## src/rtl/multicycle_ctrl_fsm_pkg.sv

```systemverilog
// Shared definitions for the multicycle ARM control FSM: state encoding,
// datapath select codes, op classes and the packed control-output bundle.
package multicycle_ctrl_fsm_pkg;

    typedef enum logic [3:0] {
        StFetch    = 4'd0,
        StDecode   = 4'd1,
        StMemAdr   = 4'd2,
        StMemRead  = 4'd3,
        StMemWb    = 4'd4,
        StMemWrite = 4'd5,
        StExecR    = 4'd6,
        StExecI    = 4'd7,
        StAluWb    = 4'd8,
        StAluWb2   = 4'd9,
        StBranch   = 4'd10
    } state_e;

    // ALU A operand select
    localparam logic [1:0] SrcARn      = 2'b00;
    localparam logic [1:0] SrcAPc      = 2'b01;
    // ALU B operand select
    localparam logic [1:0] SrcBRm      = 2'b00;
    localparam logic [1:0] SrcBImm     = 2'b01;
    localparam logic [1:0] SrcBFour    = 2'b10;
    // Result bus select
    localparam logic [1:0] ResAluOut   = 2'b00;
    localparam logic [1:0] ResReadData = 2'b01;
    localparam logic [1:0] ResAlu      = 2'b10;
    // Instruction op classes, Instr[27:26]
    localparam logic [1:0] OpDp        = 2'b00;
    localparam logic [1:0] OpMem       = 2'b01;
    localparam logic [1:0] OpBr        = 2'b10;
    localparam logic [1:0] OpMul       = 2'b11;

    typedef struct packed {
        logic       ir_write;
        logic       next_pc;
        logic       adr_src;
        logic [1:0] alu_src_a;
        logic [1:0] alu_src_b;
        logic       alu_op;
        logic [1:0] result_src;
        logic       reg_w;
        logic       write_hi;
        logic       mem_w;
        logic       branch;
        logic       instr_done;
    } ctrl_out_t;

    // A memory access completes this cycle; with waits disabled it always does.
    function automatic logic mem_done(input logic ready, input logic wait_en);
        return ready | ~wait_en;
    endfunction

endpackage

```

## src/rtl/multicycle_ctrl_fsm_if.sv

```systemverilog
// Decoder/datapath-facing bundle of the control FSM. The master side supplies
// decoded instruction fields and memory status; the slave (the FSM) returns
// enables and mux selects.
interface multicycle_ctrl_fsm_if;

    logic [1:0] op;
    logic [5:0] funct;
    logic       cond_ex;
    logic       is_long;
    logic       no_write;
    logic       mem_ready;

    logic       ir_write;
    logic       next_pc;
    logic       adr_src;
    logic [1:0] alu_src_a;
    logic [1:0] alu_src_b;
    logic       alu_op;
    logic [1:0] result_src;
    logic       reg_w;
    logic       write_hi;
    logic       mem_w;
    logic       branch;
    logic       instr_done;

    modport master (
        output op, funct, cond_ex, is_long, no_write, mem_ready,
        input  ir_write, next_pc, adr_src, alu_src_a, alu_src_b, alu_op,
               result_src, reg_w, write_hi, mem_w, branch, instr_done
    );

    modport slave (
        input  op, funct, cond_ex, is_long, no_write, mem_ready,
        output ir_write, next_pc, adr_src, alu_src_a, alu_src_b, alu_op,
               result_src, reg_w, write_hi, mem_w, branch, instr_done
    );

endinterface

```

## src/rtl/multicycle_ctrl_fsm_outdec.sv

```systemverilog
// Combinational output decoder: maps the current state (plus the few status
// inputs that gate single-cycle pulses) onto the control-output bundle.
module multicycle_ctrl_fsm_outdec
    import multicycle_ctrl_fsm_pkg::*;
#(
    parameter bit MemWaitEn = 1'b1
) (
    input  state_e    state_i,
    input  logic      mem_ready_i,
    input  logic      cond_ex_i,
    input  logic      is_long_i,
    input  logic      no_write_i,
    output ctrl_out_t out_o
);

    logic ready;

    // Per-state output decode; anything not named in a state stays 0.
    always_comb begin
        out_o = '0;
        ready = mem_done(mem_ready_i, MemWaitEn);
        unique case (state_i)
            StFetch: begin
                out_o.alu_src_a  = SrcAPc;
                out_o.alu_src_b  = SrcBFour;
                out_o.result_src = ResAlu;
                out_o.ir_write   = ready;
                out_o.next_pc    = ready;
            end
            StDecode: begin
                out_o.alu_src_a  = SrcAPc;
                out_o.alu_src_b  = SrcBFour;
                out_o.result_src = ResAlu;
                out_o.instr_done = ~cond_ex_i;
            end
            StMemAdr: begin
                out_o.alu_src_a = SrcARn;
                out_o.alu_src_b = SrcBImm;
            end
            StMemRead: begin
                out_o.adr_src    = 1'b1;
                out_o.result_src = ResAluOut;
            end
            StMemWb: begin
                out_o.result_src = ResReadData;
                out_o.reg_w      = 1'b1;
                out_o.instr_done = 1'b1;
            end
            StMemWrite: begin
                out_o.adr_src    = 1'b1;
                out_o.result_src = ResAluOut;
                // Write strobe only in the completing cycle so a stalled store
                // is committed exactly once.
                out_o.mem_w      = ready;
                out_o.instr_done = ready;
            end
            StExecR: begin
                out_o.alu_src_a = SrcARn;
                out_o.alu_src_b = SrcBRm;
                out_o.alu_op    = 1'b1;
            end
            StExecI: begin
                out_o.alu_src_a = SrcARn;
                out_o.alu_src_b = SrcBImm;
                out_o.alu_op    = 1'b1;
            end
            StAluWb: begin
                out_o.result_src = ResAluOut;
                out_o.reg_w      = ~no_write_i;
                out_o.instr_done = ~is_long_i;
            end
            StAluWb2: begin
                out_o.result_src = ResAluOut;
                out_o.reg_w      = 1'b1;
                out_o.write_hi   = 1'b1;
                out_o.instr_done = 1'b1;
            end
            StBranch: begin
                out_o.alu_src_a  = SrcARn;
                out_o.alu_src_b  = SrcBImm;
                out_o.result_src = ResAlu;
                out_o.branch     = 1'b1;
                out_o.instr_done = 1'b1;
            end
            default: out_o = '0;
        endcase
    end

endmodule

```

## src/rtl/multicycle_ctrl_fsm.sv

```systemverilog
// Main sequencing FSM of the multicycle ARM core: holds the state register
// and next-state logic, and gates the output decoder's enables during reset.
module multicycle_ctrl_fsm
    import multicycle_ctrl_fsm_pkg::*;
#(
    parameter bit MemWaitEn = 1'b1
) (
    input logic                   clk,
    input logic                   reset,
    multicycle_ctrl_fsm_if.slave  ctrl_if
);

    state_e    state_q, state_d;
    logic      ready;
    ctrl_out_t dec_out;
    ctrl_out_t ctrl_out;

    // State register; reset abandons any in-flight instruction.
    always_ff @(posedge clk or posedge reset) begin
        if (reset) begin
            state_q <= StFetch;
        end else begin
            state_q <= state_d;
        end
    end

    // Next-state sequencing.
    always_comb begin
        state_d = state_q;
        ready   = mem_done(ctrl_if.mem_ready, MemWaitEn);
        unique case (state_q)
            StFetch: begin
                if (ready) state_d = StDecode;
            end
            StDecode: begin
                if (!ctrl_if.cond_ex) begin
                    state_d = StFetch;
                end else begin
                    case (ctrl_if.op)
                        OpMem:   state_d = StMemAdr;
                        OpBr:    state_d = StBranch;
                        OpDp:    state_d = ctrl_if.funct[5] ? StExecI : StExecR;
                        OpMul:   state_d = StExecR;
                        default: state_d = StFetch;
                    endcase
                end
            end
            StMemAdr:   state_d = ctrl_if.funct[0] ? StMemRead : StMemWrite;
            StMemRead: begin
                if (ready) state_d = StMemWb;
            end
            StMemWb:    state_d = StFetch;
            StMemWrite: begin
                if (ready) state_d = StFetch;
            end
            StExecR:    state_d = StAluWb;
            StExecI:    state_d = StAluWb;
            StAluWb:    state_d = ctrl_if.is_long ? StAluWb2 : StFetch;
            StAluWb2:   state_d = StFetch;
            StBranch:   state_d = StFetch;
            default:    state_d = StFetch;
        endcase
    end

    multicycle_ctrl_fsm_outdec #(
        .MemWaitEn (MemWaitEn)
    ) u_outdec (
        .state_i     (state_q),
        .mem_ready_i (ctrl_if.mem_ready),
        .cond_ex_i   (ctrl_if.cond_ex),
        .is_long_i   (ctrl_if.is_long),
        .no_write_i  (ctrl_if.no_write),
        .out_o       (dec_out)
    );

    // Suppress all side-effecting enables while reset is held.
    always_comb begin
        ctrl_out = dec_out;
        if (reset) begin
            ctrl_out.ir_write   = 1'b0;
            ctrl_out.next_pc    = 1'b0;
            ctrl_out.reg_w      = 1'b0;
            ctrl_out.mem_w      = 1'b0;
            ctrl_out.branch     = 1'b0;
            ctrl_out.instr_done = 1'b0;
        end
    end

    assign ctrl_if.ir_write   = ctrl_out.ir_write;
    assign ctrl_if.next_pc    = ctrl_out.next_pc;
    assign ctrl_if.adr_src    = ctrl_out.adr_src;
    assign ctrl_if.alu_src_a  = ctrl_out.alu_src_a;
    assign ctrl_if.alu_src_b  = ctrl_out.alu_src_b;
    assign ctrl_if.alu_op     = ctrl_out.alu_op;
    assign ctrl_if.result_src = ctrl_out.result_src;
    assign ctrl_if.reg_w      = ctrl_out.reg_w;
    assign ctrl_if.write_hi   = ctrl_out.write_hi;
    assign ctrl_if.mem_w      = ctrl_out.mem_w;
    assign ctrl_if.branch     = ctrl_out.branch;
    assign ctrl_if.instr_done = ctrl_out.instr_done;

endmodule

```

## src/flat_wrapper.sv

```systemverilog
// flat-port wrapper written by rule: the top's interface ports become plain ports
module multicycle_ctrl_fsm_flat import multicycle_ctrl_fsm_pkg::*;
#(
    parameter bit MemWaitEn = 1'b1
)
  (clk, reset, ctrl_if_op, ctrl_if_funct, ctrl_if_cond_ex, ctrl_if_is_long, ctrl_if_no_write, ctrl_if_mem_ready, ctrl_if_ir_write, ctrl_if_next_pc, ctrl_if_adr_src, ctrl_if_alu_src_a, ctrl_if_alu_src_b, ctrl_if_alu_op, ctrl_if_result_src, ctrl_if_reg_w, ctrl_if_write_hi, ctrl_if_mem_w, ctrl_if_branch, ctrl_if_instr_done);
  multicycle_ctrl_fsm_if ctrl_if_i ();
  input logic clk;
  input logic reset;
  input wire logic [$bits(ctrl_if_i.op)-1:0] ctrl_if_op;
  input wire logic [$bits(ctrl_if_i.funct)-1:0] ctrl_if_funct;
  input wire logic [$bits(ctrl_if_i.cond_ex)-1:0] ctrl_if_cond_ex;
  input wire logic [$bits(ctrl_if_i.is_long)-1:0] ctrl_if_is_long;
  input wire logic [$bits(ctrl_if_i.no_write)-1:0] ctrl_if_no_write;
  input wire logic [$bits(ctrl_if_i.mem_ready)-1:0] ctrl_if_mem_ready;
  output wire logic [$bits(ctrl_if_i.ir_write)-1:0] ctrl_if_ir_write;
  output wire logic [$bits(ctrl_if_i.next_pc)-1:0] ctrl_if_next_pc;
  output wire logic [$bits(ctrl_if_i.adr_src)-1:0] ctrl_if_adr_src;
  output wire logic [$bits(ctrl_if_i.alu_src_a)-1:0] ctrl_if_alu_src_a;
  output wire logic [$bits(ctrl_if_i.alu_src_b)-1:0] ctrl_if_alu_src_b;
  output wire logic [$bits(ctrl_if_i.alu_op)-1:0] ctrl_if_alu_op;
  output wire logic [$bits(ctrl_if_i.result_src)-1:0] ctrl_if_result_src;
  output wire logic [$bits(ctrl_if_i.reg_w)-1:0] ctrl_if_reg_w;
  output wire logic [$bits(ctrl_if_i.write_hi)-1:0] ctrl_if_write_hi;
  output wire logic [$bits(ctrl_if_i.mem_w)-1:0] ctrl_if_mem_w;
  output wire logic [$bits(ctrl_if_i.branch)-1:0] ctrl_if_branch;
  output wire logic [$bits(ctrl_if_i.instr_done)-1:0] ctrl_if_instr_done;
  assign ctrl_if_i.op = ctrl_if_op;
  assign ctrl_if_i.funct = ctrl_if_funct;
  assign ctrl_if_i.cond_ex = ctrl_if_cond_ex;
  assign ctrl_if_i.is_long = ctrl_if_is_long;
  assign ctrl_if_i.no_write = ctrl_if_no_write;
  assign ctrl_if_i.mem_ready = ctrl_if_mem_ready;
  assign ctrl_if_ir_write = ctrl_if_i.ir_write;
  assign ctrl_if_next_pc = ctrl_if_i.next_pc;
  assign ctrl_if_adr_src = ctrl_if_i.adr_src;
  assign ctrl_if_alu_src_a = ctrl_if_i.alu_src_a;
  assign ctrl_if_alu_src_b = ctrl_if_i.alu_src_b;
  assign ctrl_if_alu_op = ctrl_if_i.alu_op;
  assign ctrl_if_result_src = ctrl_if_i.result_src;
  assign ctrl_if_reg_w = ctrl_if_i.reg_w;
  assign ctrl_if_write_hi = ctrl_if_i.write_hi;
  assign ctrl_if_mem_w = ctrl_if_i.mem_w;
  assign ctrl_if_branch = ctrl_if_i.branch;
  assign ctrl_if_instr_done = ctrl_if_i.instr_done;
  multicycle_ctrl_fsm #(.MemWaitEn(MemWaitEn)) u_core (.clk(clk), .reset(reset), .ctrl_if(ctrl_if_i));
endmodule
```

## config.mk

```make
export PLATFORM = asap7
export DESIGN_NAME = multicycle_ctrl_fsm_flat
export DESIGN_NICKNAME = d
export VERILOG_FILES = /design/src/rtl/multicycle_ctrl_fsm_pkg.sv /design/src/rtl/multicycle_ctrl_fsm_if.sv /design/src/rtl/multicycle_ctrl_fsm_outdec.sv /design/src/rtl/multicycle_ctrl_fsm.sv /design/src/flat_wrapper.sv
export SDC_FILE = /design/constraint.sdc
export NUM_CORES = 1
export LEC_CHECK = 0
export BUFFER_PORTS_ARGS = -buffer_cell BUFx2_ASAP7_75t_R
export CORE_MARGIN = 1.5
export CORE_UTILIZATION = 47
export CORNER = TC
export DETAILED_ROUTE_END_ITERATION = 8
export GPL_TIMING_DRIVEN = 0
export PLACE_DENSITY = 0.88
export SKIP_LAST_GASP = 1
export SYNTH_ARGS = -nofsm -noshare
export SYNTH_HDL_FRONTEND = slang
export SYNTH_SLANG_ARGS = --single-unit
```

## constraint.sdc

```tcl
# times in ps, capacitances in fF
create_clock -name clk -period 239 [get_ports clk]
set_input_delay 35.85 -clock clk [delete_from_list [all_inputs] [get_ports clk]]
set_output_delay 35.85 -clock clk [all_outputs]
set_load 5 [all_outputs]
```

==> impl_metrics.py, run 1 <==
metrics = {
    "run_status": {
        "status": "complete, but fails checks",
        "failed_checks": "negative setup slack",
    },
    "routing": {
        "drc_errors": 0,
        "drtIter0Drc": 30,
        "wl_m2_um": 81,
        "antenna_left": 0,
        "wire_per_inst_um": 1.911,
        "via_per_inst": 6.527,
        "wl_m4_um": 35,
        "route.m3.wl_um": 147,
        "num_vias": 953,
        "dr.pass1.iters": 2,
        "postRouteWirelength_um": 279,
    },
    "grt": {
        "overflow": 0,
        "grt_pass1_vias": 879,
        "grt_max_degree": 11,
        "grt_pass1_wl_um": 413,
        "track_usage_pct": 6.393,
    },
    "placed_design": {
        "pre_cts_ws_ps": -17.60,
        "portBuffers": 23,
        "globalplace.congestion": 0.4819,
        "placed_cells": 130,
        "dp.final_hpwl_um": 169.1,
        "dpl_cell_area_um2": 10.92,
    },
    "floorplanning": {
        "die_w_um": 7.156,
        "die_h_um": 7.156,
        "start_util_pct": 52.35,
        "core.rowCount": 14,
        "dieArea_um2": 51.21,
        "ios": 29,
        "core_um2": 15.51,
    },
    "critical_path": {
        "cp-start-kind": "flip-flop",
        "worstPathArrival_ps": 243,
        "critical_path_class": "reg -> out",
        "path_max_fanout": 7,
        "worst_ep_required_time_ps": 203,
        "end_kind": "output port",
        "rr_worst_depth": 5,
    },
    "timing": {
        "finalMaxSlewViolations": 0,
        "fin_crit_ps": 278.9,
        "setup-tns-final_ps": -238.1,
        "setup_violations": 13,
        "hold_viol": 0,
        "worst_pin_slew_ps": 69.67,
        "period_share_pct": 116.7,
        "setup_slack_ps": -39.91,
        "holdWs_ps": 17.44,
        "rsz0062_at_grt": "yes",
        "max_freq_ghz": 3.585,
        "skew_ps": 1.346,
        "timing.slew.headroom_pct": 78.23,
    },
    "synth": {
        "ys_top_cells_by_area": "DFFASRHQNx1 19%, AND3x1 13%, AND2x2 6.5%",
        "ys_seq_elements": 4,
        "synth_cell_types": 26,
        "synthArstFlopShare_pct": 100.0,
        "synth_ff_type": "DFFASRHQNx1",
        "yosys.area.top_type_share_pct": 18.67,
        "syn_inst": 76,
        "synth_warnings": 1,
        "yosysSeqAreaShare_pct": 18.67,
        "synthesis.area_um2": 8.121,
        "ys_top_cells_by_count": "12 x AND3x1, 6 x AND2x2, 6 x INVx1",
        "synth_most_common_cell": "AND3x1",
        "synth.largest_area_cell": "DFFASRHQNx1",
        "syn_area_per_cell_um2": 0.1069,
    },
    "finish": {
        "reg_top3": "u_core.state_q (4)",
        "drive_gt1_share_pct": 58.47,
        "num_antenna_cells": 0,
        "nFillCells": 63,
        "areaGrowthSynthToFinish_pct": 66.25,
        "finish.utilization_pct": 87.03,
        "stdcell_area_um2": 13.50,
        "final_cells": 146,
        "largest_register_ffs": 4,
        "top_register": "u_core.state_q",
        "final_nets": 134,
        "regArea_um2": 1.516,
        "multiInputGateArea_um2": 5.555,
    },
    "clock_tree": {
        "cts_tree": "built",
        "clock_latency_ps": 35,
        "hold_buffers": 0,
        "clockBufferDepth": 2,
        "numCtsBuffers": 3,
        "cts.sinks": 4,
        "root_buffer": "BUFx2",
        "path_clk_slew_ps": 10,
        "cts_max_level": 1,
    },
    "power": {
        "combPwrFrac_pct": 86.5,
        "finalPower_uw": 454.2,
        "seq_power_share_pct": 9.0,
        "power_switching_uw": 201.0,
        "power.density_mw_per_mm2": 33640,
        "p_leak_nw": 14.17,
        "pwr-share-clk_pct": 4.5,
        "netSwitchingFraction_pct": 44.25,
        "p_int_uw": 253.2,
        "ir_drop_uv": 9994,
    },
    "hold_path": {
        "hold_class": "in -> async",
    },
    "job": {
        "drv_cap": 0,
    },
}
## logic make-up (layout without fill, tap and decap cells)
family	after synthesis	after routing	share of synthesized area [%]
compound gates	17	17	23.16
xor+xnor	2	2	3.950
simple gates	33	33	36.80
other cells	2	5	1.077
buf+inv	17	56	14.72
fa+ha+maj	1	1	1.616
flops	4	4	18.67
## final timing paths
kind                                                 endpoint  slack, ps                          start
worst max register to register  u_core.state_q[3]$_DFFE_PP0P_          3  u_core.state_q[0]$_DFFE_PP0P_
worst min-delay path            u_core.state_q[3]$_DFFE_PP0P_         17                          reset
worst min register to register  u_core.state_q[1]$_DFFE_PP0P_        108  u_core.state_q[1]$_DFFE_PP0P_
min in group clk                u_core.state_q[3]$_DFFE_PP0P_         48                  ctrl_if_op[1]
max in group asynchronous       u_core.state_q[0]$_DFFE_PP0P_        205                          reset
worst max-delay path                            ctrl_if_reg_w        -40  u_core.state_q[2]$_DFFE_PP0P_
## power groups by stage
stage	Clock (mW)	Sequential, mW	Combinational [mW]
after floorplan	0	0.0389	0.232
after global placement	0	0.0397	0.279
after detailed placement	0	0.0400	0.282
after CTS	0.0205	0.0405	0.368
after global routing	0.0221	0.0413	0.403
final	0.0206	0.0408	0.393
## worst max-delay path, stage by stage, from the launching register on
cell	delay, ps
DFFASRHQNx1	67
BUFx6f	30
INVx4	11
AND3x1	29
AO21x1	18
AND3x1	26
BUFx3	25
## cells in the final DEF (no fill, tap or decap), types with 2 or more instances in the layout
cell / n
BUFx3: 19
BUFx6f: 13
BUFx2: 13
AND3x1: 12
INVx1: 5
AND2x2: 5
AO21x1: 5
OA21x2: 5
NAND2x1: 4
AO32x1: 4
DFFASRHQNx1: 4
TIEHIx1: 4
AND4x1: 3
NOR2x1: 3
INVx2: 2
INVx4: 2
OR3x1: 2
## area by class of cell
| cell class | instances | area share (%) |
|---|---|---|
| repair buffers | 36 | 26.46 |
| plain buffers | 8 | 8.099 |
| multi-input cells | 53 | 41.14 |
| flip-flops and latches | 4 | 11.23 |
| clock buffers | 3 | 1.620 |
| well taps | 28 | 6.048 |
| tie cells | 5 | 1.620 |
| inverters | 9 | 3.780 |
## per-layer routing
layer,track usage [%],up-vias,share of wire (%)
M6,0,0,0
M1,-,343,-
M7,0,-,0
M2,12.86,475,29
M3,13.52,115,53
M4,1.980,20,13
M5,2.519,0,5.0
## timing repair
action                     in CTS  in global routing
pin swaps                       4                  3
gates resized for setup        38                  9
setup endpoints to repair      14                 15
setup buffers                  11                  2
Note: power is estimated with default switching activity, not from simulation.
==> inputs of run 2 (changes only) <==
--- a/config.mk
+++ b/config.mk
@@ -5,9 +5,10 @@
 export SDC_FILE = /design/constraint.sdc
 export NUM_CORES = 1
 export LEC_CHECK = 0
+export ABC_AREA = 1
 export BUFFER_PORTS_ARGS = -buffer_cell BUFx2_ASAP7_75t_R
 export CORE_MARGIN = 1.5
-export CORE_UTILIZATION = 47
+export CORE_UTILIZATION = 49
 export CORNER = TC
 export DETAILED_ROUTE_END_ITERATION = 8
 export GPL_TIMING_DRIVEN = 0
==> run 2 against run 1 <==
  * The run still ends with negative setup slack unresolved
  * Clock power barely moved
  * Critical path depth increased by 1
  * Critical endpoint is now ctrl_if_instr_done
  * Clock skew hardly changed
  * Combinational power down 4%
  * Non-clock buffer count unchanged
  * Area after synthesis is 21% higher
  * Largest power group unchanged
  * Wire length down 6.1%
  * Setup slack got worse by 0.64 ps
  * Die area rose by 9.2%
==> impl_metrics.py, run 2 <==
metrics = {
    "finish": {
        "top_register": "u_core.state_q",
        "reg_top3": "u_core.state_q (4)",
        "num_antenna_cells": 0,
        "final_nets": 142,
        "finish.utilization_pct": 81.78,
        "largest_register_ffs": 4,
        "stdcell_area_um2": 15.64,
        "drive_gt1_share_pct": 61.90,
        "final_common_cell": "BUFx2",
        "mostFrequentLayoutCells": "16 x BUFx2, 15 x BUFx3, 12 x BUFx6f",
        "areaGrowthSynthToFinish_pct": 59.20,
    },
    "routing": {
        "top_layer": "M5",
        "drc_errors": 0,
        "dr.pass1.iters": 1,
        "antenna_left": 0,
        "num_vias": 904,
        "via_per_inst": 5.722,
        "wl_m4_um": 20,
        "wire_per_inst_um": 1.658,
        "route.m3.wl_um": 144,
        "postRouteWirelength_um": 262,
        "wl_m2_um": 83,
        "drtIter0Drc": 0,
    },
    "synth": {
        "synth_ff_type": "DFFASRHQNx1",
        "synth_most_common_cell": "NOR2x1",
        "yosys.area.top_type_share_pct": 15.43,
        "ys_top_cells_by_count": "15 x NOR2x1, 7 x INVx1, 7 x NAND2x1",
        "synthArstFlopShare_pct": 100.0,
        "syn_inst": 82,
        "ys_seq_elements": 4,
        "synth_warnings": 1,
        "ys_top_cells_by_area": "DFFASRHQNx1 15%, NOR2x1 13%, NAND2x2 8.9%",
        "synthesis.area_um2": 9.827,
        "synth.largest_area_cell": "DFFASRHQNx1",
        "yosysSeqAreaShare_pct": 15.43,
        "syn_area_per_cell_um2": 0.1198,
        "synth_cell_types": 28,
    },
    "run_status": {
        "failed_checks": "negative setup slack",
        "status": "complete, but fails checks",
    },
    "clock_tree": {
        "cts.sinks": 4,
        "cts_max_level": 1,
        "clock_latency_ps": 35,
        "clockBufferDepth": 2,
        "path_clk_slew_ps": 10,
        "cts_tree": "built",
        "numCtsBuffers": 3,
        "root_buffer": "BUFx2",
    },
    "placed_design": {
        "portBuffers": 23,
        "dp.final_hpwl_um": 174.8,
        "globalplace.congestion": 0.4612,
        "pre_cts_ws_ps": -28.60,
        "dpl_cell_area_um2": 12.73,
    },
    "timing": {
        "finalMaxSlewViolations": 0,
        "rsz0062_at_grt": "yes",
        "max_freq_ghz": 3.577,
        "period_share_pct": 117.0,
        "fin_crit_ps": 279.6,
        "skew_ps": 1.388,
        "hold_viol": 0,
        "timing.slew.headroom_pct": 82.12,
        "setup_violations": 10,
        "worst_pin_slew_ps": 57.22,
        "holdWs_ps": 17.48,
        "setup_slack_ps": -40.56,
    },
    "critical_path": {
        "critical-path-max-stage-delay_ps": 59,
        "cp-start-kind": "flip-flop",
        "critical_path_class": "reg -> out",
        "cp.depth": 7,
        "reg2reg_to": "u_core.state_q[1]$_DFFE_PP0P_",
        "critical_path_buf_inv_count": 3,
        "worstPathArrival_ps": 244,
        "path_max_fanout": 7,
        "rr_worst_depth": 8,
        "crit_chain": "BUFx12, NAND2x2, BUFx3, NOR2x1, AOI21x1, AOI21x1, BUFx3",
        "worst_ep_required_time_ps": 203,
        "r2r-start": "u_core.state_q[0]$_DFFE_PP0P_",
        "crit_family": "buffers and inverters",
        "cp_slowest_cell": "DFFASRHQNx1",
        "r2r_setup_slack_ps": 3,
        "end_kind": "output port",
    },
    "power": {
        "power_switching_uw": 219.6,
        "finalPower_uw": 430.3,
        "combPwrFrac_pct": 87.8,
        "pwr-share-clk_pct": 4.8,
        "p_int_uw": 210.7,
        "p_leak_nw": 16.72,
        "power.density_mw_per_mm2": 27500,
        "seq_power_share_pct": 7.4,
        "netSwitchingFraction_pct": 51.03,
        "ir_drop_uv": 10800,
    },
    "grt": {
        "grt_pass1_wl_um": 393,
        "grt_pass1_vias": 849,
        "overflow": 0,
        "track_usage_pct": 5.570,
        "grt_max_degree": 8,
    },
    "floorplanning": {
        "core_um2": 19.13,
        "core.rowCount": 16,
        "die_h_um": 7.478,
        "die_w_um": 7.478,
        "start_util_pct": 51.37,
        "dieArea_um2": 55.92,
        "ios": 29,
    },
    "job": {
        "drv_cap": 0,
    },
    "hold_path": {
        "hold_class": "in -> async",
    },
}
-- run 2: per-layer routing --
layer	GRT usage (%)	up-vias
M1	-	338
M2	9.391	492
M3	12.27	53
M4	2.462	21
M5	2.872	0
M6	0	0
M7	0	-
-- run 2: worst max-delay path by stage --
stage                                       start                  to
floorplan           u_core.state_q[3]$_DFFE_PP0P_  ctrl_if_instr_done
global placement    u_core.state_q[3]$_DFFE_PP0P_     ctrl_if_next_pc
detailed placement  u_core.state_q[3]$_DFFE_PP0P_     ctrl_if_next_pc
CTS                 u_core.state_q[1]$_DFFE_PP0P_  ctrl_if_instr_done
global route        u_core.state_q[1]$_DFFE_PP0P_  ctrl_if_instr_done
finish              u_core.state_q[1]$_DFFE_PP0P_  ctrl_if_instr_done
-- run 2: area by class of cell --
class	count	area [um2]
inverter	11	0.8311
timing repair buffer	38	3.820
multi-input combinational	59	7.100
sequential	4	1.516
fill	86	3.485
tap	32	0.9331
tie	5	0.2187
clock buffer	3	0.2187
buffer	6	1.006
-- run 2: through the flow --
| step | cells | TNS (ps) |
|---|---|---|
| after global placement | 140 | -80.25 |
| after detailed placement | 140 | -94.41 |
| after floorplan | 85 | -11.49 |
| after CTS | 154 | -224.8 |
| after global routing | 158 | -313.7 |
| final | 158 | -231.2 |
-- run 2: cells by family (layout without fill, tap and decap cells) --
group,Yosys count,count (layout),synth area share (%)
xor gates and xnor gates,1,1,1.632
DFF,4,4,15.43
AOI/OAI and AO/OA,17,17,20.18
buffers and inverters,17,58,16.91
and+or+nand+nor,41,41,44.96
other,2,5,0.8902
-- run 2: worst reg2reg max path, delay by kind of cell, from the launching register on --
family / cells / stage delay, ps
AND/OR/NAND/NOR: 3 / 49
AO/OA/AOI/OAI: 2 / 29
buffers and inverters: 3 / 79
flip-flops: 1 / 59
-- run 2: timing repair --
item | in CTS | in global routing
pin swaps | 12 | 3
setup endpoints to repair | 12 | 12
hold buffers | 0 | 0
resized for setup | 33 | 18
setup buffers | 11 | 5
-- run 2: power by group through the flow --
| stage | logic, mW | registers, mW | clock network [mW] |
|---|---|---|---|
| after detailed placement | 0.275 | 0.0377 | 0 |
| after floorplan | 0.233 | 0.0372 | 0 |
| final | 0.378 | 0.0317 | 0.0208 |
| after global routing | 0.389 | 0.0319 | 0.0229 |
| after CTS | 0.337 | 0.0315 | 0.0211 |
| after global placement | 0.272 | 0.0375 | 0 |
==> inputs of run 3 (changes only) <==
--- a/config.mk
+++ b/config.mk
@@ -11,9 +11,9 @@
 export CORE_UTILIZATION = 49
 export CORNER = TC
 export DETAILED_ROUTE_END_ITERATION = 8
-export GPL_TIMING_DRIVEN = 0
 export PLACE_DENSITY = 0.88
 export SKIP_LAST_GASP = 1
 export SYNTH_ARGS = -nofsm -noshare
 export SYNTH_HDL_FRONTEND = slang
 export SYNTH_SLANG_ARGS = --single-unit
+export TNS_END_PERCENT = 10
==> run 3 against run 2 <==
  * The run still ends with negative setup slack unresolved
  * Clock-buffer cell count unchanged
  * First-iteration DRC count increased by 1
  * Wire length decreased by 17%
  * Core utilization decreased by 8.6 points
  * Critical path type unchanged
  * Critical endpoint unchanged
  * Largest cell class unchanged
==> impl_metrics.py, run 3 (synthesized netlist as in run 2, its figures left out) <==
metrics = {
    "grt": {
        "grt_pass1_vias": 889,
        "overflow": 0,
        "track_usage_pct": 4.981,
        "grt_max_degree": 8,
        "grt_pass1_wl_um": 366,
    },
    "clock_tree": {
        "root_buffer": "BUFx2",
        "numCtsBuffers": 3,
        "path_clk_slew_ps": 10,
        "hold_buffers": 0,
        "cts_max_level": 1,
        "clock_latency_ps": 35,
        "clockBufferDepth": 2,
        "cts.sinks": 4,
        "cts_tree": "built",
    },
    "power": {
        "finalPower_uw": 369.5,
        "p_leak_nw": 12.92,
        "power.density_mw_per_mm2": 26400,
        "ir_drop_uv": 11220,
    },
    "critical_path": {
        "worstPathArrival_ps": 245,
        "path_max_fanout": 4,
        "end_kind": "output port",
        "critical_path_class": "reg -> out",
        "worst_ep_required_time_ps": 203,
        "cp-start-kind": "flip-flop",
    },
    "job": {
        "drv_cap": 0,
    },
    "placed_design": {
        "globalplace.congestion": 0.4685,
        "dp.final_hpwl_um": 195.5,
        "portBuffers": 23,
    },
    "finish": {
        "final_nets": 142,
        "areaGrowthSynthToFinish_pct": 42.43,
        "final_common_cell": "BUFx2",
        "top_register": "u_core.state_q",
        "num_antenna_cells": 0,
        "largest_register_ffs": 4,
        "reg_top3": "u_core.state_q (4)",
        "drive_gt1_share_pct": 55.56,
        "finish.utilization_pct": 73.17,
        "mostFrequentLayoutCells": "24 x BUFx2, 20 x BUFx3, 15 x NOR2x1",
    },
    "floorplanning": {
        "start_util_pct": 51.37,
        "ios": 29,
        "core_um2": 19.13,
        "die_w_um": 7.478,
        "die_h_um": 7.478,
        "core.rowCount": 16,
        "dieArea_um2": 55.92,
    },
    "routing": {
        "num_vias": 833,
        "postRouteWirelength_um": 217,
        "drtIter0Drc": 1,
        "wire_per_inst_um": 1.373,
        "drc_errors": 0,
        "dr.pass1.iters": 2,
        "via_per_inst": 5.272,
        "antenna_left": 0,
    },
    "timing": {
        "setup-tns-final_ps": -331.8,
        "fin_crit_ps": 281.1,
        "hold_viol": 0,
        "timing.slew.headroom_pct": 82.70,
        "period_share_pct": 117.6,
        "finalMaxSlewViolations": 0,
        "holdWs_ps": 16.87,
        "skew_ps": 1.236,
        "rsz0062_at_grt": "yes",
        "max_freq_ghz": 3.558,
        "worst_pin_slew_ps": 55.37,
        "setup_violations": 14,
        "setup_slack_ps": -42.08,
    },
    "run_status": {
        "failed_checks": "negative setup slack",
        "status": "complete, but fails checks",
    },
    "hold_path": {
        "hold_class": "in -> async",
    },
}
==> run 3: cell types whose count changed in the layout (fill, tap and decap cells not counted) <==
| cell | change |
|---|---|
| NAND2x1 | +2 |
| NAND2x2 | -2 |
| INVx3 | +1 |
| NOR2x1 | +4 |
| BUFx12 | -3 |
| BUFx6f | -9 |
| NOR2x2 | -4 |
| BUFx3 | +5 |
| BUFx4f | -1 |
| INVx8 | -2 |
| AO22x2 | -1 |
| INVx1 | +1 |
| AO22x1 | +1 |
| BUFx2 | +8 |
==> run 3: repair_timing <==
item                                    CTS  global route
endpoints found under the setup margin   12            12
pin swaps                                 1             4
gates resized for setup                   3             0
setup buffers                             1             1
==> run 3: final timing paths <==
check / startpoint / to / slack [ps] / cells after the start
worst max-delay path: u_core.state_q[3]$_DFFE_PP0P_ / ctrl_if_instr_done / -42 / 7
worst min-delay path: reset / u_core.state_q[3]$_DFFE_PP0P_ / 17 / 2
worst max register to register: u_core.state_q[3]$_DFFE_PP0P_ / u_core.state_q[1]$_DFFE_PP0P_ / -4 / 8
worst min register to register: u_core.state_q[1]$_DFFE_PP0P_ / u_core.state_q[1]$_DFFE_PP0P_ / 97 / 3
max in group asynchronous: reset / u_core.state_q[0]$_DFFE_PP0P_ / 206 / 2
min in group clk: ctrl_if_mem_ready / u_core.state_q[2]$_DFFE_PP0P_ / 28 / 3
==> run 3: per-stage QoR <==
step                cells  area [um2]  setup slack, ps
detailed placement    153       13.46           -7.693
global route          158       14.00           -49.78
finish                158       14.00           -42.08
CTS                   157       13.91           -41.57
floorplan              85       10.12           -4.456
global placement      153       13.46           -6.396
==> run 3: worst max-delay path: stages, from the launching register on <==
cell and delay, ps:
DFFASRHQNx1 76, BUFx3 33, AND2x4 24, NAND2x2 13, OAI21x1 12, NOR2x1 14
AOI21x1 11, BUFx3 25
==> run 3: power breakdown <==
group | internal, mW | switching, mW | total [mW]
sequential | 0.0279 | 0.00656 | 0.0345
combinational | 0.134 | 0.179 | 0.314
clock | 0.0126 | 0.00847 | 0.0211
total | 0.175 | 0.194 | 0.369
==> run 3: metal layers <==
metal,vias up,wire [um],global-route usage [%]
M3,53,114,11.50
M6,0,0,0
M5,0,13,2.283
M1,338,-,-
M7,-,0,0
M4,17,23,2.100
M2,425,65,8.112
==> run 3: layout make-up <==
type,instances,area [um2]
tap,32,0.9331
sequential,4,1.516
multi-input combinational,59,6.736
fill,104,5.132
clock buffer,3,0.2187
tie,5,0.2187
timing repair buffer,44,3.718
inverter,11,0.6561
